File: src/rtl/char_anim_pkg.sv
// Shared definitions for the character animation sequencer.
// Holds the frame-rate tuning constants, Mario pose encodings, the Kong
// animation state encoding and the Mario jump FSM states.
// No ports (package).
package char_anim_pkg;

  localparam int SPRITE_W = 16;

  localparam logic [8:0] FLOOR_Y = 9'd400;
  localparam logic [9:0] X_MAX   = 10'(640 - SPRITE_W);

  localparam int MARIO_STEP  = 2;
  localparam int JUMP_STEP   = 3;
  localparam int JUMP_FRAMES = 8;
  localparam int WALK_DIV    = 4;
  localparam int KONG_IDLE   = 60;
  localparam int KONG_HOLD   = 10;
  localparam int QUEUE_DIV   = 30;

  localparam logic [2:0] POSE_STAND  = 3'd0;
  localparam logic [2:0] POSE_WALK_A = 3'd1;
  localparam logic [2:0] POSE_WALK_B = 3'd2;
  localparam logic [2:0] POSE_JUMP   = 3'd3;

  typedef enum logic [1:0] {
    KONG_ST_IDLE      = 2'd0,
    KONG_ST_ARMS_UP   = 2'd1,
    KONG_ST_THROW     = 2'd2,
    KONG_ST_ARMS_DOWN = 2'd3
  } kong_state_t;

  typedef enum logic [1:0] {
    JUMP_GROUND = 2'd0,
    JUMP_RISE   = 2'd1,
    JUMP_FALL   = 2'd2
  } jump_state_t;

endpackage

File: src/rtl/kong_anim_seq.sv
// Kong animation sequencer: idle for KONG_IDLE frames, then arms-up,
// throw and arms-down for KONG_HOLD frames each, back to idle.
// Ports:
//   clk, rst_n   clock, async active-low reset
//   tick         frame advance strobe (already gated by any pause)
//   kong_state   current pose (0 idle, 1 arms-up, 2 throw, 3 arms-down)
//   kong_throw   one-cycle pulse on the edge that enters THROW
module kong_anim_seq
  import char_anim_pkg::*;
(
  input  logic       clk,
  input  logic       rst_n,
  input  logic       tick,
  output logic [1:0] kong_state,
  output logic       kong_throw
);

  kong_state_t state_q, state_d;
  logic [5:0]  cnt_q, cnt_d;
  logic        throw_d;

  always_ff @(posedge clk or negedge rst_n) begin
    if (!rst_n) begin
      state_q    <= KONG_ST_IDLE;
      cnt_q      <= 6'd0;
      kong_throw <= 1'b0;
    end else begin
      state_q    <= state_d;
      cnt_q      <= cnt_d;
      kong_throw <= throw_d;
    end
  end

  // cnt_q is the number of frames already shown in the current state, so a
  // state is left on the tick after it has been displayed for its full hold.
  // Out of reset the idle count starts at 0 and re-entry starts at 1, which
  // gives every state exactly its nominal number of displayed frames.
  always_comb begin
    state_d = state_q;
    cnt_d   = cnt_q;
    throw_d = 1'b0;
    if (tick) begin
      cnt_d = cnt_q + 6'd1;
      case (state_q)
        KONG_ST_IDLE: begin
          if (cnt_q == 6'(KONG_IDLE)) begin
            state_d = KONG_ST_ARMS_UP;
            cnt_d   = 6'd1;
          end
        end
        KONG_ST_ARMS_UP: begin
          if (cnt_q == 6'(KONG_HOLD)) begin
            state_d = KONG_ST_THROW;
            cnt_d   = 6'd1;
            throw_d = 1'b1;
          end
        end
        KONG_ST_THROW: begin
          if (cnt_q == 6'(KONG_HOLD)) begin
            state_d = KONG_ST_ARMS_DOWN;
            cnt_d   = 6'd1;
          end
        end
        default: begin
          if (cnt_q == 6'(KONG_HOLD)) begin
            state_d = KONG_ST_IDLE;
            cnt_d   = 6'd1;
          end
        end
      endcase
    end
  end

  assign kong_state = state_q;

endmodule

File: src/rtl/character_anim_ctrl.sv
// Per-frame sequencer for the character sprite colour mux. Owns Mario
// position, facing and pose (including the jump arc), the Kong animation
// cycle and the "help" queue toggle. State only advances on frame_tick so
// sprite inputs are stable across each visible frame; all outputs registered.
// Optional build macro: CHAR_PAUSE_EN adds a pause input that freezes all
// state (and suppresses kong_throw) while high.
// Ports:
//   clk, rst_n        clock, async active-low reset
//   frame_tick        one-cycle pulse at start of vblank
//   btn_left/right    level, horizontal move request
//   btn_jump          level, jump request (honoured only on the ground)
//   pause             (CHAR_PAUSE_EN only) freeze frame advance
//   mario_state       [3] facing (1=left), [2:0] pose
//   mario_posx/posy   sprite left column / top row
//   kong_state        Kong pose, kong_throw one-cycle barrel spawn pulse
//   queue_state       help-frame toggle
module character_anim_ctrl
  import char_anim_pkg::*;
(
  input  logic       clk,
  input  logic       rst_n,
  input  logic       frame_tick,
  input  logic       btn_left,
  input  logic       btn_right,
  input  logic       btn_jump,
`ifdef CHAR_PAUSE_EN
  input  logic       pause,
`endif
  output logic [3:0] mario_state,
  output logic [9:0] mario_posx,
  output logic [8:0] mario_posy,
  output logic [1:0] kong_state,
  output logic       kong_throw,
  output logic       queue_state
);

  logic adv;
`ifdef CHAR_PAUSE_EN
  assign adv = frame_tick & ~pause;
`else
  assign adv = frame_tick;
`endif

  jump_state_t jump_q, jump_d;
  logic [9:0]  posx_q, posx_d;
  logic [8:0]  posy_q, posy_d;
  logic        facing_q, facing_d;
  logic [2:0]  pose_q, pose_d;
  logic [2:0]  rise_cnt_q, rise_cnt_d;
  logic [2:0]  walk_cnt_q, walk_cnt_d;
  logic        walk_phase_q, walk_phase_d;
  logic [4:0]  queue_cnt_q, queue_cnt_d;
  logic        queue_q, queue_d;

  logic        move_l, move_r;
  logic [10:0] posx_ext, posy_ext;

  assign move_l   = btn_left & ~btn_right;
  assign move_r   = btn_right & ~btn_left;
  assign posx_ext = {1'b0, posx_q};
  assign posy_ext = {2'b00, posy_q};

  always_ff @(posedge clk or negedge rst_n) begin
    if (!rst_n) begin
      jump_q       <= JUMP_GROUND;
      posx_q       <= 10'd0;
      posy_q       <= FLOOR_Y;
      facing_q     <= 1'b0;
      pose_q       <= POSE_STAND;
      rise_cnt_q   <= 3'd0;
      walk_cnt_q   <= 3'd0;
      walk_phase_q <= 1'b0;
      queue_cnt_q  <= 5'd0;
      queue_q      <= 1'b0;
    end else begin
      jump_q       <= jump_d;
      posx_q       <= posx_d;
      posy_q       <= posy_d;
      facing_q     <= facing_d;
      pose_q       <= pose_d;
      rise_cnt_q   <= rise_cnt_d;
      walk_cnt_q   <= walk_cnt_d;
      walk_phase_q <= walk_phase_d;
      queue_cnt_q  <= queue_cnt_d;
      queue_q      <= queue_d;
    end
  end

  always_comb begin
    jump_d       = jump_q;
    posx_d       = posx_q;
    posy_d       = posy_q;
    facing_d     = facing_q;
    pose_d       = pose_q;
    rise_cnt_d   = rise_cnt_q;
    walk_cnt_d   = walk_cnt_q;
    walk_phase_d = walk_phase_q;
    queue_cnt_d  = queue_cnt_q;
    queue_d      = queue_q;

    if (adv) begin
      // Horizontal: 11-bit arithmetic so neither edge can wrap.
      if (move_l) begin
        facing_d = 1'b1;
        if (posx_ext < 11'(MARIO_STEP)) posx_d = 10'd0;
        else                            posx_d = 10'(posx_ext - 11'(MARIO_STEP));
      end else if (move_r) begin
        facing_d = 1'b0;
        if (posx_ext + 11'(MARIO_STEP) > {1'b0, X_MAX}) posx_d = X_MAX;
        else                                           posx_d = 10'(posx_ext + 11'(MARIO_STEP));
      end

      // Jump arc. The tick that starts a jump only changes state; the
      // vertical motion begins on the following tick.
      case (jump_q)
        JUMP_GROUND: begin
          if (btn_jump) begin
            jump_d     = JUMP_RISE;
            rise_cnt_d = 3'd0;
          end
        end
        JUMP_RISE: begin
          posy_d     = posy_q - 9'(JUMP_STEP);
          rise_cnt_d = rise_cnt_q + 3'd1;
          if (rise_cnt_q == 3'(JUMP_FRAMES - 1)) jump_d = JUMP_FALL;
        end
        default: begin
          if (posy_ext + 11'(JUMP_STEP) >= {2'b00, FLOOR_Y}) begin
            posy_d = FLOOR_Y;
            jump_d = JUMP_GROUND;
          end else begin
            posy_d = 9'(posy_ext + 11'(JUMP_STEP));
          end
        end
      endcase

      // Pose follows the post-tick jump state, so the launch tick already
      // shows the jump pose and the landing tick shows a ground pose.
      if (jump_d != JUMP_GROUND) begin
        pose_d       = POSE_JUMP;
        walk_cnt_d   = 3'd0;
        walk_phase_d = 1'b0;
      end else if (move_l || move_r) begin
        // walk_cnt_q counts frames already shown in the current walk phase.
        if (walk_cnt_q == 3'(WALK_DIV)) begin
          walk_phase_d = ~walk_phase_q;
          walk_cnt_d   = 3'd1;
        end else begin
          walk_cnt_d   = walk_cnt_q + 3'd1;
        end
        pose_d = walk_phase_d ? POSE_WALK_B : POSE_WALK_A;
      end else begin
        pose_d       = POSE_STAND;
        walk_cnt_d   = 3'd0;
        walk_phase_d = 1'b0;
      end

      if (queue_cnt_q == 5'(QUEUE_DIV - 1)) begin
        queue_cnt_d = 5'd0;
        queue_d     = ~queue_q;
      end else begin
        queue_cnt_d = queue_cnt_q + 5'd1;
      end
    end
  end

  kong_anim_seq u_kong (
    .clk        (clk),
    .rst_n      (rst_n),
    .tick       (adv),
    .kong_state (kong_state),
    .kong_throw (kong_throw)
  );

  assign mario_state = {facing_q, pose_q};
  assign mario_posx  = posx_q;
  assign mario_posy  = posy_q;
  assign queue_state = queue_q;

endmodule

File: config.mk
export PLATFORM = asap7
export DESIGN_NAME = character_anim_ctrl
export DESIGN_NICKNAME = d
export VERILOG_FILES = /design/src/rtl/char_anim_pkg.sv /design/src/rtl/kong_anim_seq.sv /design/src/rtl/character_anim_ctrl.sv
export SDC_FILE = /design/constraint.sdc
export NUM_CORES = 1
export LEC_CHECK = 0
export BUFFER_PORTS_ARGS = -buffer_cell BUFx4_ASAP7_75t_R
export CORE_ASPECT_RATIO = 2
export CORE_MARGIN = 1.2
export CORE_UTILIZATION = 45
export CORNER = TC
export DETAILED_ROUTE_END_ITERATION = 10
export PLACE_DENSITY = 0.63
export SLEW_MARGIN = 5
export SYNTH_ARGS = -nofsm -noshare
export SYNTH_HDL_FRONTEND = slang
export SYNTH_SLANG_ARGS = --single-unit
File: constraint.sdc
# times in ps, capacitances in fF
create_clock -name clk -period 290 [get_ports clk]
set_clock_uncertainty 5 [all_clocks]
set_input_delay 14.5 -clock clk [delete_from_list [all_inputs] [get_ports clk]]
set_output_delay 14.5 -clock clk [all_outputs]
set_load 10 [all_outputs]
# Word level (Yosys, flattened, before mapping)
# Cells that the tools add are included.
dict set report word_totals {
  register_bits 47
  inputBits 6
  out_inout_bits 27
  wordCells 94
}
dict set report op_classes {
  addsub 8
  n_lt_le_gt_ge 3
  eq_ne 12
  muxes 39
  n_bitwise 7
  n_reduce_logical 12
}
# cell n
set ops {}
lappend ops {{2-to-1 mux 10 bit} 4}
lappend ops {{2-to-1 mux 2 bit} 11}
lappend ops {{2-to-1 mux 6 bit} 3}
lappend ops {{one-hot mux 9 bit (2 select lines)} 1}
lappend ops {{2-to-1 mux 3 bit} 4}
lappend ops {{adder 10 x 2 -> 11 bit, second input constant} 1}
lappend ops {{>= comparator 11 x 9 -> 1 bit, second input constant} 1}
lappend ops {{greater-than comparator 11 x 10 -> 1 bit, second input constant} 1}
lappend ops {{2-to-1 mux 1 bit} 11}
lappend ops {{adder 9 x 2 -> 10 bit, second input constant} 1}
lappend ops {{less-than comparator 10 x 2 -> 1 bit, second input constant} 1}
lappend ops {{subtractor 10 x 2 -> 10 bit, second input constant} 1}
lappend ops {{2-to-1 mux 9 bit} 1}
lappend ops {{subtractor 9 x 2 -> 9 bit, second input constant} 1}
lappend ops {{nonzero test 2 bit} 4}
lappend ops {{adder 3 x 1 -> 3 bit, second input constant} 2}
lappend ops {{adder 6 x 1 -> 6 bit, second input constant} 1}
lappend ops {{equality test 3 bit, second input constant} 2}
lappend ops {{equality test 6 x 4 -> 1 bit, second input constant} 1}
lappend ops {{equality test 6 bit, second input constant} 1}
lappend ops {{inequality test 2 x 1 -> 1 bit, second input constant} 3}
lappend ops {{one-hot mux 2 bit (3 select lines)} 1}
lappend ops {{one-hot mux 3 bit (2 select lines)} 1}
lappend ops {{AND reduction 2 bit} 3}
lappend ops {{other kinds (13)} 20}

# Logic depth before layout (Yosys ltp)
# Gate-level depths: netlist (run 1).
dict set report logic_depth {
  depth_word 11
  ltp_mapped 7
  mapped_depth_nobuf 5
}

# By module
# A second synthesis (run 1) with hierarchy kept.
dict set report hier_totals {
  cells_unflattened 340
  hier_area_um2 45.023
}
# mod n_inst cells_each area_each_um2 seq_area_each_um2
set modules_own_cells {}
lappend modules_own_cells {character_anim_ctrl 1 297 38.316 13.647}
lappend modules_own_cells {kong_anim_seq 1 43 6.707 3.412}

# Least setup slack after synthesis (run 1)
# OpenSTA, ideal clock, no wires.
dict set report synth_path {
  path_type {register -> register}
  start {reg posx_q[4], in the netlist mario_posx[4]}
  end {reg posx_q[4], in the netlist mario_posx[4]}
  t_arrival_ps 254.7
  path_slack_ps 2.3
  path_stages_with_launch 6
  path_buffers 0
  synth_period_minus_slack_ps 287.7
  cell_sequence {DFFASRHQNx1 > INVx1 > XNOR2x2 > OR3x1 > AND4x1 > AOI211x1}
}
dict set report synth_between {
  elab_chain_cells 5
  word_cells_on_any_way 8
  classes_between {add/sub (2); order compare (2); mux (4)}
}
# element line_no
set synth_lines {}
lappend synth_lines {{start: declaration} character_anim_ctrl.sv:45} ;# logic [9:0] posx_q, posx_d;
lappend synth_lines {{start signal: assignment} character_anim_ctrl.sv:77} ;# posx_q <= posx_d;
lappend synth_lines {{adder 10 x 2 -> 11 bit} character_anim_ctrl.sv:110} ;# else posx_d = 10'(posx_ext + 11'(MARIO_STEP));
lappend synth_lines {{greater-than comparator 11 x 10 -> 1 bit} character_anim_ctrl.sv:109} ;# if (posx_ext + 11'(MARIO_STEP) > {1'b0, X_MAX}) posx_d = X_MAX;
lappend synth_lines {{2-to-1 mux 10 bit} character_anim_ctrl.sv:109}
lappend synth_lines {{2-to-1 mux 10 bit} character_anim_ctrl.sv:107} ;# end else if (move_r) begin
lappend synth_lines {{2-to-1 mux 10 bit *} character_anim_ctrl.sv:103} ;# if (move_l) begin
# Every way passes the cells marked *; elsewhere a longest branch is shown, timed or not. The select of a mux whose other input is x is not followed.
# A chain may end at the register's enable or synchronous reset.

# Worst setup path after layout (run 1)
dict set report layout_path {
  start {reg posx_q[4], in the netlist mario_posx[4]}
  end {reg posx_q[2], in the netlist mario_posx[2]}
}
dict set report layout_between {
  elab_chain_cells 5
  word_cells_on_any_way 7
  classes_between {add/sub (1); order compare (2); mux (4)}
}
# element line_no
set layout_lines {}
lappend layout_lines {{adder 10 x 2 -> 11 bit} n/a}
lappend layout_lines {{greater-than comparator 11 x 10 -> 1 bit} character_anim_ctrl.sv:109}
lappend layout_lines {{2-to-1 mux 10 bit} character_anim_ctrl.sv:109}
lappend layout_lines {{2-to-1 mux 10 bit} character_anim_ctrl.sv:107}
lappend layout_lines {{2-to-1 mux 10 bit *} character_anim_ctrl.sv:103}
# Marks and branches as above.

==> results of run 1 <==
-- flip-flops by register name, indices dropped and copies added (netlist names), 3 cells and up --
name / flops
mario_posx: 9
mario_posy: 9
queue_cnt_q: 5
rise_cnt_q: 3
u_kong.cnt_q: 6
walk_cnt_q: 3
-- area by class of cell --
cell class | instances | area (µm²) | area share, %
Multi-Input combinational cell | 221 | 24.0 | 44.1
Tap cell | 104 | 3.03 | 5.57
Clock buffer | 7 | 0.758 | 1.39
Sequential cell | 45 | 17.1 | 31.3
Inverter | 50 | 2.22 | 4.07
Tie cell | 47 | 2.06 | 3.78
Timing Repair Buffer | 57 | 5.32 | 9.78
-- layout by cell type, fill, tap and decap left out, types with 5 or more instances in the layout --
cell type	count
AND2x2	10
AND3x1	16
AND4x1	13
AO21x1	37
AO32x1	5
AOI21x1	7
BUFx2	8
BUFx3	20
BUFx4	35
DFFASRHQNx1	45
INVx1	48
NAND2x1	19
NOR2x1	6
OA211x2	11
OA21x2	15
OAI21x1	11
OR3x1	16
OR4x1	9
TIEHIx1	45
XNOR2x2	15
-- worst max-delay path, cell delays in order, from the launching register on --
cell and delay, ps:
DFFASRHQNx1 74, AND5x2 57, AND5x2 50, NOR2x2 16, AO32x1 33, AO221x2 36
-- per-layer routing --
layer  routed length [µm]  share of wire [%]  global-route usage, %
M7                      0                  0                      0
M6                      0                  0                      0
M5                     19                2.1                   1.76
M4                     59                6.6                   1.60
M3                    491                 55                   15.9
M2                    326                 36                   15.2
-- report_power, final --
group,internal [mW],leakage (nW),switching (mW),total (mW)
Sequential,0.282,7.77,0.0876,0.369
Combinational,0.341,28.5,0.461,0.803
Clock,0.0463,0.904,0.0571,0.103
Total,0.669,37.1,0.606,1.28
-- cells by family (layout without fill, tap and decap cells) --
logic type             Yosys count  after routing  share of synthesized area (%)
flip-flops                      45             45                           37.6
AND/OR/NAND/NOR                102            102                           22.0
XOR/XNOR                        17             17                           6.05
other                            2             47                          0.193
buffers and inverters           73            114                           9.29
AO/OA/AOI/OAI                  102            102                           24.8
-- what timing repair did --
action,4_1_cts,5_1_grt
setup buffers,0,0
gates resized for setup,0,0
hold endpoints to repair,49,0
hold buffers,7,0
-- worst max-delay path by stage --
| stage | start | endpoint | cells after the start |
|---|---|---|---|
| finish | mario_posx[4] | mario_posx[2] | 5 |
| global route | mario_posy[1] | mario_posy[4] | 5 |
| CTS | mario_posx[4] | mario_posx[2] | 5 |
| detailed placement | mario_posx[4] | mario_posx[2] | 5 |
| global placement | mario_posx[4] | mario_posx[2] | 5 |
| floorplan | mario_posx[4] | mario_posx[4] | 5 |
==> results_dict.tcl, run 1 <==
set metrics [dict create \
    drc 0 \
    reg2reg_from "mario_posx[4]" \
    ys_seq_area_share_pct 37.6 \
    clock.fmax_mhz 3650 \
    path_class "register to register" \
    critPathArrivalTime_ps 325 \
    fin_crit_sh_pct 94.5 \
    r2r_cells 5 \
    setup_violations 0 \
    synth_cells 341 \
    layout_setup_ws_ps 16.0 \
    wirelength_um 896 \
    antenna_cells 0 \
    hold_violations 0 \
    pre_cts_ws_ps 20.2 \
    slew-limit-headroom_pct 40.1 \
    dieArea_um2 158 \
    die_h_um 16.6 \
    area_delta_synth_final_pct 20.0 \
    finish.net_count 433 \
    tightest_slew_ps 192 \
    grt_use_total_pct 7.16 \
    cp-end-kind "register" \
    dp_cells 517 \
    numCtsBuffers 5 \
    syn_avg_cell_area_um2 0.133 \
    first_pass_iters 4 \
    port-buffer-count 30 \
    post-route-util_pct 55.2 \
    drive_above_1_share_pct 30.4 \
    hold_ws_ps 6.49 \
    ys.warnings.count 1 \
    r2r_end "mario_posx[2]" \
    hold_start "btn_left" \
    clk_pin_slew_ps 26 \
    hold_class "input pin to register" \
    rsz0062_at_grt "false" \
    grt_pass1_vias 3246 \
    cts_tree "done" \
    hold_depth 3 \
    yosysTopAreaCellShare_pct 37.6 \
    htree_num_levels 2 \
    clkLatencyLatePin_ps 58 \
    hpwl_um 663 \
    maxCapViolCount 0 \
    min_period_ps 274 \
    ys_seq_elements 45 \
    die_w_um 9.50 \
    core_area_um2 98.6 \
    gp_congestion 0.548 \
    yosys-top-cells-count "INVx1 (48), DFFASRHQNx1 (45), AO21x1 (37), NAND2x1 (19)" \
    vias 3390 \
    fin_cells 531 \
    vias_per_cell 6.38 \
    min_to "facing_q" \
    synthFlopType "DFFASRHQNx1" \
    p_leak_nw 37.1 \
    crit_fanout 6 \
    finalSetupTns_ps 0 \
    final_area_um2 54.4 \
    grt_max_degree 43 \
    cp-start-kind "register" \
    first_iter_violations 96 \
    row_count 52 \
    fill_cells 543 \
    yosysMostFrequentCell "INVx1" \
    synthTopCellsByArea "DFFASRHQNx1 (38%), AO21x1 (7.1%), XNOR2x2 (5.3%), INVx1 (4.6%), NAND2x1 (3.7%)" \
    placed_cell_area_um2 53.2 \
    grt_pass1_wl_mm 1.50 \
    synth_area_um2 45.3 \
    vdd_drop_max_mv 4.43 \
    synth.distinct_cells 41 \
    clockBufferDepth 2 \
    pwr_density_cell_mw_per_mm2 23400 \
    r2r_slack_ps 16 \
    grt-ovfl-total 0 \
    synth_area_leader_cell "DFFASRHQNx1" \
    start_util_pct 46.0 \
    async_flop_share_pct 100 \
    cts.sinks 45 \
    ant_nets 0 \
    io_pins 33 \
    cts_root_buf "BUFx4" \
    wl_per_cell_um 1.69 \
    p_total_mw 1.28 \
    cp.required_ps 341 \
    slew_violations 0 \
    status "finished clean" \
]
No activity file was read; power rests on OpenSTA's default activity.
==> run 2, diff against run 1 <==
--- a/config.mk
+++ b/config.mk
@@ -5,6 +5,7 @@
 export SDC_FILE = /design/constraint.sdc
 export NUM_CORES = 1
 export LEC_CHECK = 0
+export ABC_AREA = 1
 export BUFFER_PORTS_ARGS = -buffer_cell BUFx4_ASAP7_75t_R
 export CORE_ASPECT_RATIO = 2
 export CORE_MARGIN = 1.2
@@ -12,6 +13,7 @@
 export CORNER = TC
 export DETAILED_ROUTE_END_ITERATION = 10
 export PLACE_DENSITY = 0.63
+export RECOVER_POWER = 50
 export SLEW_MARGIN = 5
 export SYNTH_ARGS = -nofsm -noshare
 export SYNTH_HDL_FRONTEND = slang
==> results_dict.tcl, run 2 <==
set metrics [dict create \
    status "complete, but fails checks" \
    violations "negative setup slack" \
    hpwl_um 763 \
    ant_nets 0 \
    wl_per_cell_um 1.61 \
    clk_pin_slew_ps 27 \
    r2r_cells 10 \
    yosys.area_share.simple_pct 27.1 \
    p_total_mw 1.21 \
    pre_cts_ws_ps -10.4 \
    r2r_end "mario_posx[5]" \
    p_leak_nw 46.6 \
    wirelength_um 955 \
    slew-limit-headroom_pct 35.6 \
    die_w_um 9.63 \
    min_period_ps 298 \
    grt_max_degree 44 \
    ys.warnings.count 1 \
    rsz0062_at_grt "true" \
    reg2reg_from "mario_posx[1]" \
    row_count 53 \
    crit_fanout 4 \
    clockBufferDepth 2 \
    cts_tree "done" \
    yosys-top-cells-count "INVx1 (47), NAND2x1 (46), DFFASRHQNx1 (45), NOR2x1 (32), XOR2x2 (23)" \
    start_util_pct 45.8 \
    core_area_um2 103 \
    grt_pass1_vias 3351 \
    die_h_um 16.9 \
    use_m4_pct 1.34 \
    cp-end-kind "register" \
    register_area_um2 17.1 \
    hold_violations 0 \
    min_to "pose_q[1]" \
    synth_comb_area_leader "simple AND/OR/NAND/NOR gates" \
    cts.sinks 45 \
    maxCapViolCount 0 \
    clkLatencyLatePin_ps 58 \
    dieArea_um2 163 \
    synth_cells 353 \
    synth_area_um2 47.1 \
    fin_cells 592 \
    pwr_density_cell_mw_per_mm2 19900 \
    vdd_drop_max_mv 4.57 \
    synth.distinct_cells 39 \
    cp.required_ps 324 \
    syn_avg_cell_area_um2 0.133 \
    yosysTopAreaCellShare_pct 36.2 \
    synth_xor_area_share_pct 8.51 \
    synthFlopType "DFFASRHQNx1" \
    tightest_slew_ps 206 \
    async_flop_share_pct 100 \
    wl_m2_um 287 \
    cts_root_buf "BUFx4" \
    hold_start "btn_right" \
    layout_common_cells "BUFx3 (51), INVx1 (46), NAND2x1 (45), DFFASRHQNx1 (45), TIEHIx1 (45)" \
    dp_cells 562 \
    path_class "register to register" \
    synthTopCellsByArea "DFFASRHQNx1 (36%), NAND2x1 (8.5%), XOR2x2 (7.8%), NOR2x1 (5.9%), AOI21x1 (5.4%)" \
    setup_violations 8 \
    synth_compound_area_share_pct 19.8 \
    clock.fmax_mhz 3360 \
    yosys.area_share.adder_pct 0 \
    grt_util_m3_pct 19.2 \
    multi_input_area_um2 26.3 \
    layout_setup_ws_ps -7.92 \
    r2r_slack_ps -8 \
    grt-busiest-layer "M3" \
    vias_per_cell 5.56 \
    area_delta_synth_final_pct 28.7 \
    first_pass_iters 4 \
    drive_above_1_share_pct 37.0 \
    gp_congestion 0.566 \
    ys_seq_elements 45 \
    port-buffer-count 30 \
    finish.net_count 491 \
    fill_cells 620 \
    antenna_cells 0 \
    cp-start-kind "register" \
    hold_depth 4 \
    grt_use_total_pct 7.57 \
    first_iter_violations 28 \
    wl_m3_um 585 \
    ys_seq_area_share_pct 36.2 \
    vias 3290 \
    numCtsBuffers 5 \
    htree_num_levels 2 \
    critPathArrivalTime_ps 332 \
    grtUsagem2_pct 12.7 \
    hold_class "input pin to register" \
    grt_pass1_wl_mm 1.55 \
    wl_m4_um 47 \
    io_pins 33 \
    fin_crit_sh_pct 103 \
    yosysMostFrequentCell "INVx1" \
    drc 0 \
    slew_violations 0 \
    grt-ovfl-total 0 \
    synth_area_leader_cell "DFFASRHQNx1" \
    final_common_cell "BUFx3" \
]
-- run 2: logic make-up after synthesis --
kind of cell / count (synthesis)
buf+inv: 69
xor+xnor: 25
flops: 45
compound gates: 83
other cells: 2
simple gates: 129
-- run 2: area by class of cell --
cell class                      count  area share (%)
Clock inverter                      1           0.120
Clock buffer                        7            1.25
Sequential cell                    45            28.1
Timing Repair Buffer               92            14.0
Inverter                           57            4.57
Multi-Input combinational cell    237            43.4
Tie cell                           47            3.39
Tap cell                          106            5.10
-- run 2: worst max-delay path, stage by stage, from the launching register on --
cell	delay, ps
DFFASRHQNx1	85
NOR2x2	27
NAND2x2	29
NOR2x1	18
INVx2	12
AND2x4	21
NOR2x2	15
AND2x4	23
NOR2x2	14
NOR2x1	14
OAI21x1	13
-- run 2: report_power, final --
part,leakage [nW],internal (mW),switching [mW],total [mW]
sequential,7.65,0.254,0.0639,0.318
combinational,37.9,0.346,0.434,0.781
clock,0.981,0.0477,0.0612,0.109
-- run 2: how the worst max path moves through the flow --
| stage | from | cells after the start | to | slack [ps] |
|---|---|---|---|---|
| floorplan | mario_posx[3] | 9 | mario_posx[1] | -25 |
| global placement | mario_posx[1] | 10 | mario_posx[6] | -7 |
| detailed placement | mario_posx[1] | 10 | mario_posx[6] | -10 |
| CTS | mario_posx[1] | 10 | mario_posx[8] | -7 |
| global route | mario_posx[1] | 10 | mario_posx[8] | -20 |
| finish | mario_posx[1] | 10 | mario_posx[5] | -8 |
-- run 2: metal layers --
metal / share of wire, % / vias up
M7: 0 / -
M6: 0 / 0
M5: 3.6 / 0
M4: 4.9 / 23
M3: 61 / 106
M2: 30 / 1830
M1: - / 1331
-- run 2: metrics by stage --
stage          util [%]  hold slack [ps]  instance area, µm²  setup TNS, ps
5_1_grt            59.0             4.13                60.6           -125
3_3_place_gp       56.2             33.1                57.8          -26.5
2_1_floorplan         -            -17.2                49.2           -155
6_report           59.0             6.46                60.6          -38.5
4_1_cts            58.1             3.24                59.7          -37.7
3_5_place_dp       56.2             33.9                57.8          -54.0
-- run 2: what timing repair did --
action	in CTS	in global routing
setup buffers	5	10
gates resized for setup	1	2
hold endpoints to repair	54	0
gates cloned	0	0
hold buffers	7	0
pin swaps	8	14
setup endpoints to repair	7	9
==> run 3, diff against run 2 <==
--- a/config.mk
+++ b/config.mk
@@ -14,7 +14,9 @@
 export DETAILED_ROUTE_END_ITERATION = 10
 export PLACE_DENSITY = 0.63
 export RECOVER_POWER = 50
+export REMOVE_ABC_BUFFERS = 1
 export SLEW_MARGIN = 5
 export SYNTH_ARGS = -nofsm -noshare
 export SYNTH_HDL_FRONTEND = slang
 export SYNTH_SLANG_ARGS = --single-unit
+export TNS_END_PERCENT = 10
==> results_dict.tcl, run 3 (same netlist as run 2, synthesis figures left out) <==
set metrics [dict create \
    status "complete, but fails checks" \
    violations "negative setup slack" \
    vias 3352 \
    io_pins 33 \
    grtUsagem2_pct 12.7 \
    multi_input_area_um2 26.2 \
    wl_per_cell_um 1.67 \
    grt_use_total_pct 7.86 \
    hold_ws_ps 4.87 \
    die_h_um 16.9 \
    cp.required_ps 325 \
    layout_common_cells "BUFx3 (52), INVx1 (47), NAND2x1 (46), DFFASRHQNx1 (45), TIEHIx1 (45)" \
    r2r_slack_ps -12 \
    drive_above_1_share_pct 36.2 \
    row_count 53 \
    final_common_cell "BUFx3" \
    fin_crit_sh_pct 104 \
    cp-end-kind "register" \
    finish.net_count 491 \
    dieArea_um2 163 \
    hpwl_um 791 \
    pwr_density_cell_mw_per_mm2 19800 \
    setup_violations 8 \
    clkLatencyLatePin_ps 58 \
    area_delta_synth_final_pct 27.8 \
    start_util_pct 45.8 \
    crit_top_cell "AOI21x1" \
    cp-startpoint "mario_posx[2]" \
    p_leak_nw 46.1 \
    reg2reg_from "mario_posx[2]" \
    path_class "register to register" \
    grt_max_degree 43 \
    vdd_drop_max_mv 4.16 \
    cp_slowest_cell "DFFASRHQNx1" \
    cts.sinks 45 \
    slew-limit-headroom_pct 40.2 \
    drc 0 \
    path_buf_inv 1 \
    wirelength_um 984 \
    cts_root_buf "BUFx4" \
    clockBufferDepth 2 \
    clk_pin_slew_ps 27 \
    finalSetupTns_ps -46.1 \
    use_m4_pct 1.29 \
    grt-busiest-layer "M3" \
    r2r_cells 9 \
    cp_top_family "compound AO/OA/AOI/OAI gates" \
    cts_tree "done" \
    ant_nets 0 \
    register_area_um2 17.1 \
    htree_num_levels 2 \
    min_period_ps 302 \
    grt_pass1_vias 3399 \
    grt_util_m3_pct 20.6 \
    slew_violations 0 \
    maxCapViolCount 0 \
    hold_class "input pin to register" \
    path_depth 9 \
    slowest_delay_ps 82 \
    layout_setup_ws_ps -11.9 \
    antenna_cells 0 \
    numCtsBuffers 5 \
    crit_end "mario_posx[1]" \
    critPathArrivalTime_ps 337 \
    gp_congestion 0.629 \
    hold_violations 0 \
    cp-start-kind "register" \
    crit_chain "NOR2x2, BUFx3, AOI21x1, NOR2x1, AND2x2, NOR2x1, AOI21x1, AOI21x1, OA21x2" \
    port-buffer-count 30 \
    crit_fanout 4 \
    die_w_um 9.63 \
    r2r_end "mario_posx[1]" \
    first_pass_iters 4 \
    clock.fmax_mhz 3310 \
    core_area_um2 103 \
    fill_cells 602 \
    first_iter_violations 60 \
    vias_per_cell 5.68 \
    p_total_mw 1.19 \
    grt_pass1_wl_mm 1.60 \
    tightest_slew_ps 191 \
    grt-ovfl-total 0 \
    rsz0062_at_grt "true" \
]
-- run 3: worst min path at each step --
stage               cells after the start  slack [ps]      start             to
floorplan                               0         -17      rst_n  mario_posy[4]
global placement                        1          35      rst_n  mario_posx[9]
detailed placement                      1          35      rst_n  mario_posx[9]
CTS                                     4           4  btn_right      pose_q[1]
global route                            4           5  btn_right      pose_q[1]
finish                                  4           5  btn_right      pose_q[1]
-- run 3: final cells by class --
cell class	count	share of cell area [%]
Multi-Input combinational cell	237	43.5
Sequential cell	45	28.3
Timing Repair Buffer	92	13.9
Tap cell	106	5.13
Inverter	57	4.53
Tie cell	47	3.41
Clock buffer	6	1.19
-- run 3: timing repair --
| item | CTS | global route |
|---|---|---|
| endpoints found under the setup margin | 8 | 10 |
| gates cloned | 0 | 0 |
| setup buffers | 2 | 3 |
| pin swaps | 10 | 7 |
| hold endpoints to repair | 53 | 0 |
| gates resized for setup | 2 | 0 |
| hold buffers | 8 | 0 |
-- run 3: per-layer routing --
metal | vias up | wire length, µm
M7 | - | 0
M6 | 0 | 0
M5 | 0 | 29
M4 | 28 | 36
M3 | 96 | 624
M2 | 1899 | 293
M1 | 1329 | -
-- run 3: worst register-to-register path: cells and delay by family, from the launching register on --
| kind | cells | stage delay, ps |
|---|---|---|
| compound gates | 4 | 86 |
| simple gates | 4 | 86 |
| buf+inv | 1 | 25 |
| flops | 1 | 82 |
-- run 3: metrics by stage --
step	cell area (µm²)	setup slack (ps)	utilization, %	instances
floorplan	47.9	-38.3	-	386
global placement	58.4	-9.89	56.8	571
global route	60.2	-19.3	58.6	590
detailed placement	58.4	-12.3	56.8	571
CTS	60.0	-5.35	58.4	587
finish	60.2	-11.9	58.6	590
-- run 3: power by group --
group	switching, mW	internal [mW]	total (mW)
Clock	0.0580	0.0459	0.104
Sequential	0.0652	0.254	0.319
Combinational	0.434	0.338	0.772
Total	0.557	0.638	1.19
